Note: the PDK is modified. The flow below ran on ASAP7 with modified .lib files, in which the cells' delays, pin capacitances and power were randomly rescaled. The results are therefore not those of the original ASAP7. The other PDK files (.lef, .gds, wire RC) are unchanged.

File: src/rtl/mux_de_control.sv
// Registered symbol selector: picks one of ten WIDTH-bit symbols by CONTROL code,
// flags control (K) symbols and out-of-range codes, with one cycle of latency.
module mux_de_control #(
  parameter int WIDTH = 8
) (
  input  logic [3:0]       CONTROL,
  input  logic             VALID,
  input  logic [WIDTH-1:0] COM,
  input  logic [WIDTH-1:0] PAD,
  input  logic [WIDTH-1:0] SKP,
  input  logic [WIDTH-1:0] STP,
  input  logic [WIDTH-1:0] SDP,
  input  logic [WIDTH-1:0] END,
  input  logic [WIDTH-1:0] EDB,
  input  logic [WIDTH-1:0] FTS,
  input  logic [WIDTH-1:0] IDL,
  input  logic [WIDTH-1:0] DATA,
  input  logic             CLK,
  input  logic             RESET,
  output logic [WIDTH-1:0] OUT,
  output logic             VALID_OUT,
  output logic             K_OUT,
  output logic             ERR
);

  logic [WIDTH-1:0] out_q, out_d;
  logic             valid_q;
  logic             k_q, k_d;
  logic             err_q, err_d;

  always_comb begin
    // NOTE: defaults first so every path assigns every signal; no latches.
    out_d = out_q;
    k_d   = k_q;
    err_d = 1'b0;
    if (VALID) begin
      k_d = 1'b1;
      unique case (CONTROL)
        4'd0:    out_d = COM;
        4'd1:    out_d = PAD;
        4'd2:    out_d = SKP;
        4'd3:    out_d = STP;
        4'd4:    out_d = SDP;
        4'd5:    out_d = END;
        4'd6:    out_d = EDB;
        4'd7:    out_d = FTS;
        4'd8:    out_d = IDL;
        4'd9: begin
          out_d = DATA;
          k_d   = 1'b0;
        end
        default: begin
          // Illegal code: substitute idle and raise a one-cycle error.
          out_d = IDL;
          err_d = 1'b1;
        end
      endcase
    end
  end

  // NOTE: sequential state uses non-blocking assignments only.
  always_ff @(posedge CLK) begin
    if (RESET) begin
      out_q   <= '0;
      valid_q <= 1'b0;
      k_q     <= 1'b0;
      err_q   <= 1'b0;
    end else begin
      out_q   <= out_d;
      valid_q <= VALID;
      k_q     <= k_d;
      err_q   <= err_d;
    end
  end

  assign OUT       = out_q;
  assign VALID_OUT = valid_q;
  assign K_OUT     = k_q;
  assign ERR       = err_q;

endmodule

File: config.mk
export PLATFORM = asap7
export DESIGN_NAME = mux_de_control
export DESIGN_NICKNAME = d
export VERILOG_FILES = /design/src/rtl/mux_de_control.sv
export SDC_FILE = /design/constraint.sdc
export NUM_CORES = 1
export LEC_CHECK = 0
export BC_NLDM_LIB_FILES = /design/modified/asap7sc7p5t_AO_RVT_FF_nldm_211120.lib /design/modified/asap7sc7p5t_INVBUF_RVT_FF_nldm_220122.lib /design/modified/asap7sc7p5t_OA_RVT_FF_nldm_211120.lib /design/modified/asap7sc7p5t_SIMPLE_RVT_FF_nldm_211120.lib /design/modified/asap7sc7p5t_SEQ_RVT_FF_nldm_220123.lib
export BUFFER_PORTS_ARGS = -buffer_cell BUFx3_ASAP7_75t_R
export CAP_MARGIN = 10
export CORE_MARGIN = 2.5
export CORE_UTILIZATION = 39
export CORNER = BC
export DETAILED_ROUTE_END_ITERATION = 16
export PLACE_DENSITY = 0.79
export REMOVE_ABC_BUFFERS = 1
export SLEW_MARGIN = 15
export SYNTH_ARGS = -nofsm -noshare
export SYNTH_HDL_FRONTEND = slang
export SYNTH_SLANG_ARGS = --single-unit
File: constraint.sdc
# times in ps, capacitances in fF
create_clock -name CLK -period 118 [get_ports CLK]
set_clock_uncertainty 20 [all_clocks]
set_input_delay 23.6 -clock CLK [delete_from_list [all_inputs] [get_ports CLK]]
set_output_delay 23.6 -clock CLK [all_outputs]
set_load 3 [all_outputs]
File: asap7_excerpts/config.mk
# From asap7/config.mk (excerpt)
# A value set with ?= is a default, which the design's own settings replace.
export DONT_USE_CELLS          = *x1p*_ASAP7* *xp*_ASAP7*
export DONT_USE_CELLS          += SDF* ICG*
export PLACE_DENSITY ?= 0.60
export MIN_ROUTING_LAYER       ?= M2
export MIN_CLK_ROUTING_LAYER   ?= M4
export MAX_ROUTING_LAYER       ?= M7
File: asap7_excerpts/tech.lef
# From asap7/lef/asap7_tech_1x_201209.lef (excerpt)
LAYER M2
  TYPE ROUTING ;
  DIRECTION HORIZONTAL ;
  WIDTH 0.018 ;
  PITCH 0.045 0.036 ;
END M2
LAYER M3
  TYPE ROUTING ;
  DIRECTION VERTICAL ;
  PITCH 0.036 ;
  WIDTH 0.018 ;
END M3
LAYER M4
  TYPE ROUTING ;
  DIRECTION HORIZONTAL ;
  PITCH 0.048 ;
  WIDTH 0.024 ;
END M4
LAYER M5
  TYPE ROUTING ;
  DIRECTION VERTICAL ;
  PITCH 0.048 ;
  WIDTH 0.024 ;
END M5
LAYER M6
  TYPE ROUTING ;
  DIRECTION HORIZONTAL ;
  PITCH 0.064 ;
  WIDTH 0.032 ;
END M6
LAYER M7
  TYPE ROUTING ;
  DIRECTION VERTICAL ;
  PITCH 0.064 ;
  WIDTH 0.032 ;
  TYPE ROUTING ;
  DIRECTION VERTICAL ;
END M7
# From asap7/lef/asap7sc7p5t_28_R_1x_220121a.lef (excerpt)
SITE asap7sc7p5t
  CLASS CORE ;
  SIZE 0.054 BY 0.270 ;
END asap7sc7p5t
File: asap7_excerpts/setRC.tcl
# From asap7/setRC.tcl (excerpt)
# Resistance in kohm and capacitance in fF, per um of wire. Final timing uses extracted values instead.
set_layer_rc -layer M2 -resistance 4.62311E-02 -capacitance 1.84542E-01
set_layer_rc -layer M3 -resistance 3.63251E-02 -capacitance 1.53955E-01
set_layer_rc -layer M4 -resistance 2.03083E-02 -capacitance 1.89434E-01
set_layer_rc -layer M5 -resistance 1.93005E-02 -capacitance 1.71593E-01
set_layer_rc -layer M6 -resistance 1.18619E-02 -capacitance 1.76146E-01
set_layer_rc -layer M7 -resistance 1.25311E-02 -capacitance 1.47030E-01
set_wire_rc -signal -resistance 3.23151E-02 -capacitance 1.73323E-01
set_wire_rc -clock -resistance 5.13971E-02 -capacitance 1.44549E-01
File: asap7_excerpts/modified/cells.lib
/* modified .lib (not the original values) */
/* Excerpt of the modified library that the flow read. Cells: for some kinds of gate, the type with
   the most total area after synthesis of run 1. Some cells of the worst setup path after synthesis
   of run 1 are included. Some of that path's arcs have their delay table, with only the index
   points near the path's slews and loads. Where several tables fit an arc's edges, the slowest sets
   its delay; tables that set no delay on this path are left out. Further tables are examples, with
   their first few index points only. Units and nominal conditions, the same in each file, are given
   once. Other cells, attributes and tables are omitted. */
/* /design/modified/asap7sc7p5t_AO_RVT_FF_nldm_211120.lib (modified) */
library (asap7sc7p5t_AO_RVT_FF_nldm_211120) {
  delay_model : table_lookup;
  capacitive_load_unit (1,ff);
  leakage_power_unit : "1pW";
  time_unit : "1ps";
  voltage_unit : "1V";
  nom_voltage : 0.77;
  lu_table_template (delay_template_7x7_x1) {
    variable_1 : input_net_transition;
    variable_2 : total_output_net_capacitance;
  }
  power_lut_template (power_template_7x7_x1) {
    variable_1 : input_transition_time;
    variable_2 : total_output_net_capacitance;
  }
  cell (AO222x2_ASAP7_75t_R) {
    area : 0.17496;
    pin (Y) {
      direction : output;
      function : "(A1 * A2) + (B1 * B2) + (C1 * C2)";
      timing () {
        related_pin : "B2";
        timing_sense : positive_unate;
        timing_type : combinational;
        when : "(A1 * !A2 * B1 * C1 * !C2)";
        cell_fall (delay_template_7x7_x1) {
          index_1 ("5, 10, 20");
          index_2 ("1.44, 2.88, 5.76");
          values ( \
            "25.8342, 28.5064, 32.7355", \
            "26.844, 29.5165, 33.7404", \
            "28.7764, 31.451, 35.6953" \
          );
        }
      }
    }
    pin (A1) {
      direction : input;
      capacitance : 0.67321;
      rise_capacitance : 0.664689;
      fall_capacitance : 0.67321;
    }
    pin (A2) {
      direction : input;
      capacitance : 0.635663;
      rise_capacitance : 0.635663;
      fall_capacitance : 0.635504;
    }
    pin (B1) {
      direction : input;
      capacitance : 0.66899;
      rise_capacitance : 0.661203;
      fall_capacitance : 0.66899;
    }
    pin (B2) {
      direction : input;
      capacitance : 0.617937;
      rise_capacitance : 0.617937;
      fall_capacitance : 0.616957;
    }
    pin (C1) {
      direction : input;
      capacitance : 0.717599;
      rise_capacitance : 0.717599;
      fall_capacitance : 0.717485;
    }
    pin (C2) {
      direction : input;
      capacitance : 0.670288;
      rise_capacitance : 0.670288;
      fall_capacitance : 0.662397;
    }
  }
  cell (AO22x1_ASAP7_75t_R) {
    area : 0.13122;
    leakage_power () {
      value : 125.786;
    }
    pin (Y) {
      direction : output;
      function : "(A1 * A2) + (B1 * B2)";
      internal_power () {
        related_pin : "B2";
        when : "(!A1 * !A2 * B1)";
        rise_power (power_template_7x7_x1) {
          index_1 ("5, 10");
          index_2 ("0.72, 1.44");
          values ( \
            "0.144008, 0.149896", \
            "0.139121, 0.144667" \
          );
        }
      }
    }
    pin (A1) {
      direction : input;
      capacitance : 0.456633;
      rise_capacitance : 0.456633;
      fall_capacitance : 0.456376;
    }
    pin (A2) {
      direction : input;
      capacitance : 0.496202;
      rise_capacitance : 0.490111;
      fall_capacitance : 0.496202;
    }
    pin (B1) {
      direction : input;
      capacitance : 0.483435;
      rise_capacitance : 0.483435;
      fall_capacitance : 0.477723;
    }
    pin (B2) {
      direction : input;
      capacitance : 0.512742;
      rise_capacitance : 0.512742;
      fall_capacitance : 0.512107;
    }
  }
}
/* /design/modified/asap7sc7p5t_INVBUF_RVT_FF_nldm_220122.lib (modified) */
library (asap7sc7p5t_INVBUF_RVT_FF_nldm_211120) {
  lu_table_template (delay_template_7x7_x1) {
    variable_1 : input_net_transition;
    variable_2 : total_output_net_capacitance;
  }
  cell (BUFx4f_ASAP7_75t_R) {
    area : 0.11664;
    pin (Y) {
      direction : output;
      function : "A";
      timing () {
        related_pin : "A";
        timing_sense : positive_unate;
        timing_type : combinational;
        cell_rise (delay_template_7x7_x1) {
          index_1 ("5, 10, 20");
          index_2 ("2.88, 5.76, 11.52, 23.04");
          values ( \
            "9.01002, 10.713, 13.6947, 19.4035", \
            "10.1293, 11.8048, 14.8084, 20.5139", \
            "12.0549, 13.735, 16.7253, 22.4106" \
          );
        }
      }
    }
    pin (A) {
      direction : input;
      capacitance : 1.08995;
      rise_capacitance : 1.08995;
      fall_capacitance : 1.08939;
    }
  }
  cell (BUFx6f_ASAP7_75t_R) {
    area : 0.1458;
    leakage_power () {
      value : 281.804;
    }
    pin (Y) {
      direction : output;
      function : "A";
    }
    pin (A) {
      direction : input;
      capacitance : 1.33316;
      rise_capacitance : 1.33316;
      fall_capacitance : 1.32962;
    }
  }
  cell (INVx1_ASAP7_75t_R) {
    area : 0.04374;
    leakage_power () {
      value : 70.451;
    }
    pin (Y) {
      direction : output;
      function : "!A";
    }
    pin (A) {
      direction : input;
      capacitance : 0.758925;
      rise_capacitance : 0.758883;
      fall_capacitance : 0.758925;
    }
  }
  cell (INVx2_ASAP7_75t_R) {
    area : 0.05832;
    pin (Y) {
      direction : output;
      function : "!A";
      timing () {
        related_pin : "A";
        timing_sense : negative_unate;
        timing_type : combinational;
        cell_fall (delay_template_7x7_x1) {
          index_1 ("5, 10");
          index_2 ("2.88, 5.76");
          values ( \
            "3.72265, 5.75346", \
            "4.62016, 6.69396" \
          );
        }
      }
    }
    pin (A) {
      direction : input;
      capacitance : 1.4657;
      rise_capacitance : 1.46463;
      fall_capacitance : 1.4657;
    }
  }
}
/* /design/modified/asap7sc7p5t_OA_RVT_FF_nldm_211120.lib (modified) */
library (asap7sc7p5t_OA_RVT_FF_nldm_211120) {
  lu_table_template (delay_template_7x7_x1) {
    variable_1 : input_net_transition;
    variable_2 : total_output_net_capacitance;
  }
  cell (OA21x2_ASAP7_75t_R) {
    area : 0.10206;
    leakage_power () {
      value : 140.888;
    }
    pin (Y) {
      direction : output;
      function : "(A1 * B) + (A2 * B)";
      timing () {
        related_pin : "A1";
        timing_sense : positive_unate;
        timing_type : combinational;
        cell_fall (delay_template_7x7_x1) {
          index_1 ("5, 10");
          index_2 ("1.44, 2.88");
          values ( \
            "12.062, 13.8268", \
            "12.8195, 14.5806" \
          );
        }
      }
    }
    pin (A1) {
      direction : input;
      capacitance : 0.488502;
      rise_capacitance : 0.481995;
      fall_capacitance : 0.488502;
    }
    pin (A2) {
      direction : input;
      capacitance : 0.512307;
      rise_capacitance : 0.512307;
      fall_capacitance : 0.512253;
    }
    pin (B) {
      direction : input;
      capacitance : 0.502694;
      rise_capacitance : 0.502694;
      fall_capacitance : 0.497109;
    }
  }
}
/* /design/modified/asap7sc7p5t_SIMPLE_RVT_FF_nldm_211120.lib (modified) */
library (asap7sc7p5t_SIMPLE_RVT_FF_nldm_250407) {
  lu_table_template (delay_template_7x7) {
    variable_1 : input_net_transition;
    variable_2 : total_output_net_capacitance;
  }
  power_lut_template (power_template_7x7) {
    variable_1 : input_transition_time;
    variable_2 : total_output_net_capacitance;
  }
  cell (AND2x2_ASAP7_75t_R) {
    area : 0.08748;
    cell_leakage_power : 136.17;
    leakage_power () {
      value : 136.17;
    }
    pin (Y) {
      direction : output;
      function : "(A * B)";
      timing () {
        related_pin : "A";
        timing_sense : positive_unate;
        timing_type : combinational;
        cell_fall (delay_template_7x7) {
          index_1 ("5, 10");
          index_2 ("1.44, 2.88, 5.76");
          values ( \
            "9.61279, 11.0793, 13.5722", \
            "10.7184, 12.185, 14.6808" \
          );
        }
      }
      internal_power () {
        related_pin : "B";
        rise_power (power_template_7x7) {
          index_1 ("5, 10");
          index_2 ("1.44, 2.88");
          values ( \
            "0.900859, 0.930942", \
            "0.887238, 0.913533" \
          );
        }
      }
    }
    pin (A) {
      direction : input;
      capacitance : 0.531595;
      rise_capacitance : 0.531595;
      fall_capacitance : 0.520982;
    }
    pin (B) {
      direction : input;
      capacitance : 0.54239;
      rise_capacitance : 0.541571;
      fall_capacitance : 0.54239;
    }
  }
  cell (NAND2x1_ASAP7_75t_R) {
    area : 0.08748;
    cell_leakage_power : 120.488;
    leakage_power () {
      value : 120.488;
    }
    pin (Y) {
      direction : output;
      function : "(!A) + (!B)";
      timing () {
        related_pin : "A";
        timing_sense : negative_unate;
        timing_type : combinational;
        cell_rise (delay_template_7x7) {
          index_1 ("5, 10");
          index_2 ("0.72, 1.44, 2.88");
          values ( \
            "5.81621, 7.3179, 10.237", \
            "7.04549, 8.55615, 11.4951" \
          );
        }
      }
    }
    pin (A) {
      direction : input;
      capacitance : 1.20846;
      rise_capacitance : 1.20846;
      fall_capacitance : 1.17075;
    }
    pin (B) {
      direction : input;
      capacitance : 1.21022;
      rise_capacitance : 1.20841;
      fall_capacitance : 1.21022;
    }
  }
  cell (NOR2x1_ASAP7_75t_R) {
    area : 0.08748;
    cell_leakage_power : 52.2951;
    leakage_power () {
      value : 52.2951;
    }
    pin (Y) {
      direction : output;
      function : "(!A * !B)";
      timing () {
        related_pin : "A";
        timing_sense : negative_unate;
        timing_type : combinational;
        cell_rise (delay_template_7x7) {
          index_1 ("5, 10, 20");
          index_2 ("0.72, 1.44");
          values ( \
            "4.39324, 5.61638", \
            "5.18236, 6.44454", \
            "6.199, 7.70387" \
          );
        }
      }
    }
    pin (A) {
      direction : input;
      capacitance : 1.23107;
      rise_capacitance : 1.18961;
      fall_capacitance : 1.23107;
    }
    pin (B) {
      direction : input;
      capacitance : 1.24773;
      rise_capacitance : 1.24773;
      fall_capacitance : 1.24552;
    }
  }
  cell (OR3x1_ASAP7_75t_R) {
    area : 0.08748;
    cell_leakage_power : 78.6312;
    leakage_power () {
      value : 78.6312;
    }
    pin (Y) {
      direction : output;
      function : "(A) + (B) + (C)";
      timing () {
        related_pin : "A";
        timing_sense : positive_unate;
        timing_type : combinational;
        cell_rise (delay_template_7x7) {
          index_1 ("5, 10");
          index_2 ("0.72, 1.44");
          values ( \
            "5.39219, 6.51569", \
            "6.15179, 7.27672" \
          );
        }
      }
    }
    pin (A) {
      direction : input;
      capacitance : 0.764823;
      rise_capacitance : 0.764823;
      fall_capacitance : 0.763386;
    }
    pin (B) {
      direction : input;
      capacitance : 0.717429;
      rise_capacitance : 0.703708;
      fall_capacitance : 0.717429;
    }
    pin (C) {
      direction : input;
      capacitance : 0.756134;
      rise_capacitance : 0.740801;
      fall_capacitance : 0.756134;
    }
  }
}
/* /design/modified/asap7sc7p5t_SEQ_RVT_FF_nldm_220123.lib (modified) */
library (asap7sc7p5t_SEQ_RVT_FF_nldm_220123) {
  lu_table_template (delay_template_7x7) {
    variable_1 : input_net_transition;
    variable_2 : total_output_net_capacitance;
  }
  power_lut_template (passive_power_template_7x1) {
    variable_1 : input_transition_time;
  }
  cell (DFFHQNx1_ASAP7_75t_R) {
    area : 0.2916;
    leakage_power () {
      value : 192.893;
    }
    pin (QN) {
      direction : output;
      function : "IQN";
      timing () {
        related_pin : "CLK";
        timing_sense : non_unate;
        timing_type : rising_edge;
        cell_rise (delay_template_7x7) {
          index_1 ("5, 10");
          index_2 ("0.72, 1.44");
          values ( \
            "22.6158, 24.8478", \
            "23.6696, 25.8749" \
          );
        }
      }
    }
    pin (CLK) {
      direction : input;
      capacitance : 0.589871;
      rise_capacitance : 0.584717;
      fall_capacitance : 0.589871;
      internal_power () {
        when : "(!D * !QN)";
        fall_power (passive_power_template_7x1) {
          index_1 ("5, 10");
          values ( \
            "0.897824, 0.890577" \
          );
        }
      }
    }
    pin (D) {
      direction : input;
      capacitance : 0.702125;
      rise_capacitance : 0.702125;
      fall_capacitance : 0.699759;
    }
    ff (IQN,IQNN) {
      clocked_on : "CLK";
      next_state : "!D";
    }
  }
}
(results with the modified .lib)
Use of the excerpt's cells after synthesis of run 1
Cells by type: DFFHQNx1 (count 11, total area 3.208 um^2); AO22x1 (count 14, total area 1.837 um^2); AND2x2 (count 20, total area 1.750 um^2); OA21x2 (count 16, total area 1.633 um^2); INVx1 (count 14, total area 0.612 um^2); AO222x2 (count 3, total area 0.525 um^2); BUFx6f (count 3, total area 0.437 um^2); NOR2x1 (count 5, total area 0.437 um^2); OR3x1 (count 4, total area 0.350 um^2); INVx2 (count 3, total area 0.175 um^2); BUFx4f (count 1, total area 0.117 um^2); NAND2x1 (count 1, total area 0.087 um^2); other types (17) (count 60, total area 6.284 um^2); total (count 155, total area 17.452 um^2).

Slew, load and delay along the worst setup path after synthesis of run 1
No wires, ideal clock.

Kind: input to register. Input arrival: 23.6 ps.

Arc by arc: BUFx4f (pins A->Y, edges rise->rise, input slew 0.0 ps, output load 6.71 fF, arc delay 10.1 ps, output arrival 33.7 ps); INVx2 (pins A->Y, edges rise->fall, input slew 9.6 ps, output load 3.81 fF, arc delay 5.2 ps, output arrival 38.9 ps); AND2x2 (pins A->Y, edges fall->fall, input slew 6.8 ps, output load 4.16 fF, arc delay 12.6 ps, output arrival 51.5 ps); AO22x1 (pins B1->Y, edges fall->fall, input slew 8.9 ps, output load 0.62 fF, arc delay 15.9 ps, output arrival 67.4 ps); AO222x2 (pins B2->Y, edges fall->fall, input slew 6.6 ps, output load 0.49 fF, arc delay 24.4 ps, output arrival 91.8 ps); OA21x2 (pins A1->Y, edges fall->fall, input slew 7.5 ps, output load 0.70 fF, arc delay 11.5 ps, output arrival 103.3 ps).

Arrival time: 103.3 ps. Required time: 94.5 ps. Path slack: -8.8 ps.

(results with the modified .lib)
==> results of run 1 <==
==> what timing repair did <==
action	in CTS	in global routing
hold buffers	2	0
setup endpoints to repair	1	0
hold endpoints to repair	1	0
gates resized for setup	1	0
==> placed cells by master (no fill, tap or decap) <==
master,instances
BUFx6f_ASAP7_75t_R,4
OA31x2_ASAP7_75t_R,1
AO32x1_ASAP7_75t_R,6
OA21x2_ASAP7_75t_R,16
BUFx3_ASAP7_75t_R,123
AND4x1_ASAP7_75t_R,2
INVx2_ASAP7_75t_R,3
NOR2x1_ASAP7_75t_R,5
NAND2x1_ASAP7_75t_R,1
BUFx4f_ASAP7_75t_R,1
BUFx4_ASAP7_75t_R,1
AOI22x1_ASAP7_75t_R,1
AND2x2_ASAP7_75t_R,20
OR4x1_ASAP7_75t_R,1
OA211x2_ASAP7_75t_R,3
AO33x2_ASAP7_75t_R,3
AND3x1_ASAP7_75t_R,13
DFFHQNx1_ASAP7_75t_R,11
OR5x1_ASAP7_75t_R,1
AO222x2_ASAP7_75t_R,3
AOI211x1_ASAP7_75t_R,1
OR2x2_ASAP7_75t_R,1
AO22x1_ASAP7_75t_R,14
INVx1_ASAP7_75t_R,14
OR3x1_ASAP7_75t_R,4
AOI21x1_ASAP7_75t_R,1
BUFx2_ASAP7_75t_R,5
AO21x1_ASAP7_75t_R,14
AND2x4_ASAP7_75t_R,1
AO221x1_ASAP7_75t_R,4
==> registers in the layout, summed over array words and instances (netlist names) <==
name	cells
OUT	8
K_OUT	1
ERR	1
VALID_OUT	1
==> cell usage after synthesis <==
cell,count
AO222x2_ASAP7_75t_R,3
BUFx2_ASAP7_75t_R,5
BUFx6f_ASAP7_75t_R,3
AO21x1_ASAP7_75t_R,14
OA31x2_ASAP7_75t_R,1
AND4x1_ASAP7_75t_R,2
AND2x2_ASAP7_75t_R,20
NAND2x1_ASAP7_75t_R,1
AND3x1_ASAP7_75t_R,13
BUFx4f_ASAP7_75t_R,1
AO221x1_ASAP7_75t_R,4
OA211x2_ASAP7_75t_R,3
NOR2x1_ASAP7_75t_R,5
OA21x2_ASAP7_75t_R,16
OR2x2_ASAP7_75t_R,1
AOI22x1_ASAP7_75t_R,1
AOI211x1_ASAP7_75t_R,1
INVx1_ASAP7_75t_R,14
OR5x1_ASAP7_75t_R,1
BUFx3_ASAP7_75t_R,2
INVx2_ASAP7_75t_R,3
AO33x2_ASAP7_75t_R,3
AND2x4_ASAP7_75t_R,1
DFFHQNx1_ASAP7_75t_R,11
AOI21x1_ASAP7_75t_R,1
OR3x1_ASAP7_75t_R,4
AO32x1_ASAP7_75t_R,6
OR4x1_ASAP7_75t_R,1
AO22x1_ASAP7_75t_R,14
==> cell families after synthesis <==
family,count (synthesis),synth area share
buffers and inverters,28,0.108
flip-flops,11,0.184
AND/OR/NAND/NOR,49,0.253
AO/OA/AOI/OAI,67,0.455
==> power groups by stage <==
stage               clock, uW  combinational, uW  sequential [uW]
global placement            0                283              196
finish                   97.1                286              191
global route              104                297              191
floorplan                   0                136              195
detailed placement          0                285              196
CTS                      98.2                287              191
==> final timing paths <==
kind              startpoint     end  slack [ps]  cells past startpoint
setup / recovery  CONTROL[1]  OUT[3]         0.5                      7
hold / removal        IDL[4]  OUT[4]           1                      3
setup reg to reg      OUT[6]  OUT[6]          44                      2
hold reg to reg        K_OUT   K_OUT          15                      2
==> worst max-delay path: stages <==
cell and delay [ps]:
BUFx4f_ASAP7_75t_R 11, BUFx6f_ASAP7_75t_R 11, AND2x2_ASAP7_75t_R 9, AO21x1_ASAP7_75t_R 12, AO22x1_ASAP7_75t_R 15, AO221x1_ASAP7_75t_R 18
OA21x2_ASAP7_75t_R 12
==> stage by stage <==
step                hold WS (ps)  TNS, ps  instances  instance area [um2]
finish                      1.13        0        326                 29.7
CTS                        0.714        0        326                 29.7
floorplan                   5.64    -16.3        144                 16.4
detailed placement          13.8     -166        320                 29.2
global route               0.112        0        326                 29.7
global placement            13.8     -156        320                 29.2
==> layer usage <==
metal | up-vias | wire length, um
M1 | 833 | -
M2 | 1000 | 198
M3 | 191 | 255
M4 | 55 | 148
M5 | 0 | 109
M6 | 0 | 0
M7 | - | 0
==> final cells by class <==
class,instances,area share
timing repair buffer,130,0.391
multi-input combinational,116,0.417
inverter,17,0.0265
tap,48,0.0472
sequential,11,0.108
clock buffer,4,0.0108
==> parameters.txt, run 1 <==
Parameter                              Value

Power
  Proportion of power drawn by combinational gates    0.498
  P per Cell Area    19,300 mW/mm2
  Switching Share    0.272
  Total chip power    about 570 uW
  Clock network fraction of design power    0.169
  Net Sw Power    156 uW
  Peak VDD IR    3.49 mV
  Leakage power    0.0248 uW
  Sequential Power Share    0.333
  Int Pwr    418 uW

Synth
  Count of mapped cells out of synthesis    roughly 160
  Cells taking the most area after synthesis    DFFHQNx1_ASAP7_75t_R (18%), AO22x1_ASAP7_75t_R (11%), AND2x2_ASAP7_75t_R (10%)
  Cell taking the most area after synthesis    DFFHQNx1_ASAP7_75t_R
  Mapped Avg Cell Area    0.113 um2
  Post-synth design cell area    ~17 um2
  Count of synthesis-stage warnings from yosys    1
  Proportion of synthesized chip area in sequential cells    0.184
  Share of the synthesized area in the top cell type    0.184
  Distinct cells, synth    29
  Post-synthesis sequential element count    11

STA
  Peak Freq    8.51 GHz
  RSZ-0062 raised after global routing    false
  Final setup fails    0
  Pins Over Slew Limit    0
  Worst-case headroom to the max-slew limit    0.914
  Final critical delay including setup and external delays    118 ps
  Least-Margin Pin Slew    27.4 ps
  Post-route clock period utilization    0.996
  Hold Violations, Final    0
  Post-route worst setup slack    0.470 ps

Final layout
  Number of fill cells in the layout    256
  Storage cell area    3.21 um2
  Synth-to-Final Area Change    70.1%
  Final standard cell utilization of the core    0.690
  Fraction of final layout cells with drive strength greater than 1    0.665
  Count of inserted antenna diode cells    0
  Combined area of the multi-input logic cells    around 12 um2
  NumNets Final    366

GRT
  M2 Use GR    0.103
  Total global routing overflow    0
  GRT Max-Usage Layer    M2
  Via count of the first global-routing pass    between 2,000 and 2,500
  Grt M3 use    0.0943
  Pin count of the biggest net entering global routing    11
  GRT Resource Usage Total    0.0610
  First-pass GRT wire length    1060 um
  Global-route M4 utilization    0.0585

Clock tree
  Bufs on Longest Clock Path    2
  Clock transition at the registers of the reported paths    12 ps
  Number of setup buffers added after CTS    0
  CTS HTree Levels    1
  Clk Tree Root Cell    BUFx2_ASAP7_75t_R
  Number of sinks driven by the clock tree    11
  CTS tree    built
  Inserted Clock Buffers    3
  Source-to-sink clock delay at the later pin of the worst-skew pair    21 ps

Die
  Placeable Area    43.0 um2
  Number of cell rows    24
  Initial core utilization    0.405
  Ports    about 100
  Horizontal extent of the die    approximately 12 um
  Overall die area    137 um2
  Die span in y    about 12 um

Worst setup path
  Data required time at the worst endpoint    116 ps
  Startpoint class of the critical path    input port
  Sort of element at the end of the critical path    flop
  Kind of critical path    in2reg
  Maximum fanout along the worst path    10
  Arrival time at the worst endpoint    115 ps

Flow run
  Number of max-capacitance violations reported    0

Placement
  HPWL after detailed placement    655 um
  Final weighted congestion in routability-driven placement    0.513
  Worst setup slack before clock tree synthesis    -22.6 ps
  Port bufs    between 90 and 100

Route
  Average wire per cell in the routed design    2.18 um
  DRT antenna net count    0
  Iteration-0 DRC count of the detailed router    87
  First-pass DRT Iterations    2
  Total Wirelength    712 um
  Routed via count divided by cell count    6.38
  Remaining design rule violation count    0
  Via count    2,079

Run status
  Run status    completed

Worst hold path
  Type of the most critical hold path    in2reg
No activity file was read; power rests on OpenSTA's default activity.
==> inputs of run 2 (changes only) <==
Settings changed: BUFFER_PORTS_ARGS -buffer_cell BUFx3_ASAP7_75t_R to -buffer_cell BUFx2_ASAP7_75t_R.
(results with the modified .lib)
==> parameters.txt, run 2 (synthesized netlist as in run 1, its figures left out) <==
Parameter                              Value

Run status
  Run status    completed (unchanged)

Placement
  HPWL after detailed placement    632 um (was 655 um)
  Worst setup slack before clock tree synthesis    -25.9 ps (was -22.6 ps)
  Port bufs    97 (unchanged)
  Final weighted congestion in routability-driven placement    0.499 (was 0.513)
  Placed instance count    315 (was 320)
  Standard cell area after detailed placement    27.2 um2 (was 29.2 um2)

Clock tree
  Source-to-sink clock delay at the later pin of the worst-skew pair    22 ps (was 21 ps)
  Number of sinks driven by the clock tree    11 (unchanged)
  CTS tree    built (unchanged)
  Clk Tree Root Cell    BUFx2_ASAP7_75t_R (unchanged)
  Clock transition at the registers of the reported paths    12 ps (about the same)
  Bufs on Longest Clock Path    2 (unchanged)
  CTS HTree Levels    1 (unchanged)
  Inserted Clock Buffers    3 (unchanged)

Worst setup path
  Number of cell instances on the worst register-to-register path    2 (unchanged)
  Startpoint class of the critical path    input port (unchanged)
  Sort of element at the end of the critical path    flop (unchanged)
  Worst r2r src    OUT[6] (unchanged)
  Maximum fanout along the worst path    8 (was 10)
  Reg-to-reg endpoint    OUT[6] (unchanged)
  Worst setup slack for register-to-register paths    44 ps (about the same)
  Arrival time at the worst endpoint    115 ps (about the same)
  Kind of critical path    in2reg (unchanged)
  Data required time at the worst endpoint    116 ps (about the same)

STA
  Worst-case headroom to the max-slew limit    0.915 (was 0.914)
  Least-Margin Pin Slew    27.0 ps (was 27.4 ps)
  Final critical delay including setup and external delays    117 ps (was 118 ps)
  Post-route worst setup slack    0.968 ps (was 0.470 ps)
  Setup TNS    0 ps (unchanged)
  Post-route clock period utilization    0.992 (was 0.996)
  Pins Over Slew Limit    0 (unchanged)
  Peak Freq    8.54 GHz (was 8.51 GHz)
  Final setup fails    0 (unchanged)
  RSZ-0062 raised after global routing    false (unchanged)
  Hold Violations, Final    0 (unchanged)

Final layout
  Count of inserted antenna diode cells    0 (unchanged)
  NumNets Final    362 (was 366)
  Number of fill cells in the layout    249 (was 256)
  Most common library cell in the layout ignoring fill and taps    BUFx2_ASAP7_75t_R (was BUFx3_ASAP7_75t_R)
  Final non-filler cell area    27.8 um2 (was 29.7 um2)
  Commonest non-fill, non-tap cells in the layout    BUFx2_ASAP7_75t_R (102), BUFx3_ASAP7_75t_R (24), AND2x2_ASAP7_75t_R (20) (was BUFx3_ASAP7_75t_R (123), AND2x2_ASAP7_75t_R (20), OA21x2_ASAP7_75t_R (16))
  Max reg flops    8 (unchanged)
  Synth-to-Final Area Change    59.4% (was 70.1%)
  Count of placed standard cells in the final layout, fillers left out    322 (was 326)
  Fraction of final layout cells with drive strength greater than 1    0.661 (was 0.665)

Route
  M2 Routed Length    204 um (was 198 um)
  Routed wire length on M3    257 um (was 255 um)
  Uppermost signal routing layer after detailed routing    M5 (unchanged)
  Iteration-0 DRC count of the detailed router    63 (was 87)
  DRT antenna net count    0 (unchanged)
  Total Wirelength    698 um (was 712 um)
  Detailed-routed wire length on M4    133 um (was 148 um)
  Remaining design rule violation count    0 (unchanged)
  Average wire per cell in the routed design    2.17 um (was 2.18 um)
  Routed via count divided by cell count    6.22 (was 6.38)
  First-pass DRT Iterations    3 (was 2)
  Via count    2,004 (was 2,079)

GRT
  Total global routing overflow    0 (unchanged)
  Pin count of the biggest net entering global routing    11 (unchanged)
  First-pass GRT wire length    1060 um (unchanged)
  GRT Resource Usage Total    0.0613 (was 0.0610)
  Via count of the first global-routing pass    2,074 (was 2,053)

Worst hold path
  Hold Path Cell Cnt    3 (unchanged)
  Worst Hold Launch    IDL[4] (unchanged)
  Type of the most critical hold path    in2reg (unchanged)
  Hold Path Sink    OUT[4] (unchanged)

Die
  Initial core utilization    0.405 (unchanged)
  Overall die area    137 um2 (unchanged)
  Ports    98 (unchanged)
  Die span in y    11.7 um (unchanged)
  Placeable Area    43.0 um2 (unchanged)
  Horizontal extent of the die    11.7 um (unchanged)
  Number of cell rows    24 (unchanged)

Flow run
  Number of max-capacitance violations reported    0 (unchanged)

Power
  Leakage power    0.0221 uW (was 0.0248 uW)
  Peak VDD IR    3.74 mV (was 3.49 mV)
  P per Cell Area    19,700 mW/mm2 (was 19,300 mW/mm2)
  Total chip power    548 uW (was 574 uW)
## run 2: changes by cell type in the layout (fill, tap and decap cells not counted)
cell	change
BUFx2_ASAP7_75t_R	+97
BUFx3_ASAP7_75t_R	-99
INVx3_ASAP7_75t_R	+1
BUFx6f_ASAP7_75t_R	-2
INVx2_ASAP7_75t_R	-1
## run 2: how the worst max path moves through the flow
stage,start,to,cells past startpoint
floorplan,CONTROL[2],OUT[6],5
finish,CONTROL[0],OUT[4],7
detailed placement,CONTROL[1],OUT[0],7
global placement,CONTROL[1],OUT[0],7
global route,CONTROL[0],OUT[4],7
CTS,CONTROL[1],OUT[0],7
## run 2: stage by stage
stage	utilization	hold WS, ps
4_1_cts	0.645	1.41
2_1_floorplan	-	5.64
3_5_place_dp	0.632	13.6
3_3_place_gp	0.632	13.5
6_report	0.646	1.59
5_1_grt	0.646	0.873
## run 2: timing repair
item | in CTS | in global routing
endpoints found under the setup margin | 6 | 2
hold endpoints to repair | 1 | 0
setup buffers | 0 | 0
pin swaps | 0 | 0
hold buffers | 2 | 0
gates resized for setup | 1 | 2
cloned | 1 | 0
## run 2: worst max-delay path, cell delays in order
cell and delay, ps:
BUFx2_ASAP7_75t_R 15, BUFx3_ASAP7_75t_R 15, AND2x2_ASAP7_75t_R 10, AO21x1_ASAP7_75t_R 13, AND3x1_ASAP7_75t_R 8, OR5x1_ASAP7_75t_R 17
OA21x2_ASAP7_75t_R 11
## run 2: final cells by class
| class | count | area (um2) | area share |
|---|---|---|---|
| clock buffer | 4 | 0.321 | 0.0115 |
| sequential | 11 | 3.21 | 0.115 |
| multi-input combinational | 116 | 12.4 | 0.444 |
| timing repair buffer | 126 | 9.72 | 0.350 |
| inverter | 17 | 0.802 | 0.0288 |
| tap | 48 | 1.40 | 0.0503 |
## run 2: per-layer routing
metal | up-vias | global-route usage
M3 | 163 | 0.103
M6 | 0 | 0
M5 | 0 | 0.0490
M7 | - | 0
M4 | 57 | 0.0553
M1 | 825 | -
M2 | 959 | 0.101
## run 2: where the power goes
group / leakage (uW) / switching [uW] / total, uW / internal (uW)
registers: 0.00226 / 3.48 / 191 / 187
logic: 0.0196 / 102 / 257 / 155
clock network: 0.000223 / 52.4 / 100 / 47.9
total: 0.0221 / 157 / 548 / 390
==> inputs of run 3 (changes only) <==
Settings changed: CORE_MARGIN 2.5 to not set.
(results with the modified .lib)
==> parameters.txt, run 3 (synthesized netlist as in run 1, its figures left out) <==
Parameter                              Value

Power
  Peak VDD IR    4.13 mV (was 3.74 mV)
  Switching Share    0.287 (about the same)
  Total chip power    549 uW (was 548 uW)
  Net Sw Power    158 uW (was 157 uW)
  P per Cell Area    19,700 mW/mm2 (about the same)
  Int Pwr    391 uW (was 390 uW)
  Leakage power    0.0221 uW (about the same)
  Sequential Power Share    0.347 (was 0.348)
  Clock network fraction of design power    0.183 (about the same)
  Proportion of power drawn by combinational gates    0.470 (was 0.469)

Route
  Total Wirelength    554 um (was 698 um)
  M2 Routed Length    188 um (was 204 um)
  Via count    2,074 (was 2,004)
  First-pass DRT Iterations    4 (was 3)
  Iteration-0 DRC count of the detailed router    53 (was 63)
  Average wire per cell in the routed design    1.71 um (was 2.17 um)
  DRT antenna net count    0 (unchanged)
  Routed via count divided by cell count    6.40 (was 6.22)
  Remaining design rule violation count    0 (unchanged)
  Detailed-routed wire length on M4    82 um (was 133 um)
  Routed wire length on M3    221 um (was 257 um)

STA
  Post-route worst setup slack    1.48 ps (was 0.968 ps)
  Final setup fails    0 (unchanged)
  Post-route clock period utilization    0.987 (was 0.992)
  Final critical delay including setup and external delays    117 ps (about the same)
  RSZ-0062 raised after global routing    false (unchanged)
  Peak Freq    8.58 GHz (was 8.54 GHz)
  Setup TNS    0 ps (unchanged)
  Pins Over Slew Limit    0 (unchanged)
  Worst-case headroom to the max-slew limit    0.907 (was 0.915)
  Hold Violations, Final    0 (unchanged)
  Least-Margin Pin Slew    29.8 ps (was 27.0 ps)

Worst hold path
  Type of the most critical hold path    in2reg (unchanged)
  Hold Path Cell Cnt    3 (unchanged)

Worst setup path
  Kind of critical path    in2reg (unchanged)
  Sort of element at the end of the critical path    flop (unchanged)
  Data required time at the worst endpoint    116 ps (about the same)
  Number of cell instances on the worst register-to-register path    3 (was 2)
  Startpoint class of the critical path    input port (unchanged)
  Arrival time at the worst endpoint    115 ps (about the same)
  Maximum fanout along the worst path    9 (was 8)

Die
  Die span in y    8.69 um (was 11.7 um)
  Horizontal extent of the die    8.69 um (was 11.7 um)
  Ports    98 (unchanged)
  Overall die area    75.5 um2 (was 137 um2)
  Number of cell rows    24 (unchanged)
  Placeable Area    43.0 um2 (unchanged)
  Initial core utilization    0.405 (unchanged)

GRT
  Pin count of the biggest net entering global routing    11 (unchanged)
  Via count of the first global-routing pass    2,129 (was 2,074)
  First-pass GRT wire length    879 um (was 1060 um)
  GRT Resource Usage Total    0.0907 (was 0.0613)
  Total global routing overflow    0 (unchanged)

Final layout
  Count of inserted antenna diode cells    0 (unchanged)
  NumNets Final    364 (was 362)
  Commonest non-fill, non-tap cells in the layout    BUFx2_ASAP7_75t_R (101), BUFx3_ASAP7_75t_R (29), AND2x2_ASAP7_75t_R (20) (was BUFx2_ASAP7_75t_R (102), BUFx3_ASAP7_75t_R (24), AND2x2_ASAP7_75t_R (20))
  Final standard cell utilization of the core    0.648 (was 0.646)
  Synth-to-Final Area Change    59.9% (was 59.4%)
  Most common library cell in the layout ignoring fill and taps    BUFx2_ASAP7_75t_R (unchanged)
  Number of fill cells in the layout    266 (was 249)
  Max reg flops    8 (unchanged)
  Fraction of final layout cells with drive strength greater than 1    0.663 (was 0.661)
  Final non-filler cell area    27.9 um2 (was 27.8 um2)

Clock tree
  Clock transition at the registers of the reported paths    12 ps (about the same)
  Number of setup buffers added after CTS    0 (unchanged)
  CTS tree    built (unchanged)
  CTS HTree Levels    1 (unchanged)
  Bufs on Longest Clock Path    2 (unchanged)
  Number of sinks driven by the clock tree    11 (unchanged)
  Source-to-sink clock delay at the later pin of the worst-skew pair    21 ps (was 22 ps)
  Inserted Clock Buffers    3 (unchanged)
  Clk Tree Root Cell    BUFx2_ASAP7_75t_R (unchanged)

Placement
  Standard cell area after detailed placement    27.4 um2 (was 27.2 um2)
  Worst setup slack before clock tree synthesis    -23.5 ps (was -25.9 ps)
  Port bufs    97 (unchanged)
  Final weighted congestion in routability-driven placement    0.514 (was 0.499)
  HPWL after detailed placement    493 um (was 632 um)

Run status
  Run status    completed (unchanged)

Flow run
  Number of max-capacitance violations reported    0 (unchanged)
-- run 3: what timing repair did --
item | CTS | global route
resized for setup | 1 | 0
hold buffers | 2 | 0
endpoints found under the hold margin | 1 | 0
setup endpoints to repair | 4 | 0
-- run 3: routing by layer --
layer,vias to the layer above,track usage,share of wire
M1,829,-,-
M2,1004,0.186,0.34
M3,188,0.158,0.40
M4,53,0.0421,0.15
M5,0,0.0633,0.11
M6,0,0,0
M7,-,0,0
-- run 3: cell type report --
class,count,area (um2),share of cell area
clock buffer,4,0.321,0.0115
inverter,17,0.787,0.0282
multi-input combinational,116,12.4,0.443
sequential,11,3.21,0.115
tap,48,1.40,0.0502
timing repair buffer,128,9.83,0.352
-- run 3: final timing paths --
| path | from | slack, ps | to |
|---|---|---|---|
| hold / removal | IDL[4] | 1 | OUT[4] |
| setup reg to reg | OUT[3] | 44 | OUT[3] |
| hold reg to reg | K_OUT | 14 | K_OUT |
| setup / recovery | CONTROL[1] | 1 | OUT[3] |
-- run 3: through the flow --
step | hold WS [ps] | cells
floorplan | 5.64 | 144
global placement | 13.5 | 318
detailed placement | 13.7 | 318
CTS | 1.25 | 324
global route | 0.653 | 324
finish | 1.15 | 324
-- run 3: worst max-delay path, cell delays in order --
cell	delay [ps]
BUFx3_ASAP7_75t_R	12
BUFx6f_ASAP7_75t_R	12
AND2x2_ASAP7_75t_R	9
AO21x1_ASAP7_75t_R	12
AO22x1_ASAP7_75t_R	15
AO221x1_ASAP7_75t_R	18
OA21x2_ASAP7_75t_R	12
-- run 3: power by group through the flow --
stage                     combinational (uW)  sequential [uW]  clock [uW]
after global routing                     268              191         105
after global placement                   255              196           0
final                                    258              191         100
after floorplan                          136              195           0
after detailed placement                 256              196           0
after CTS                                258              191        99.5
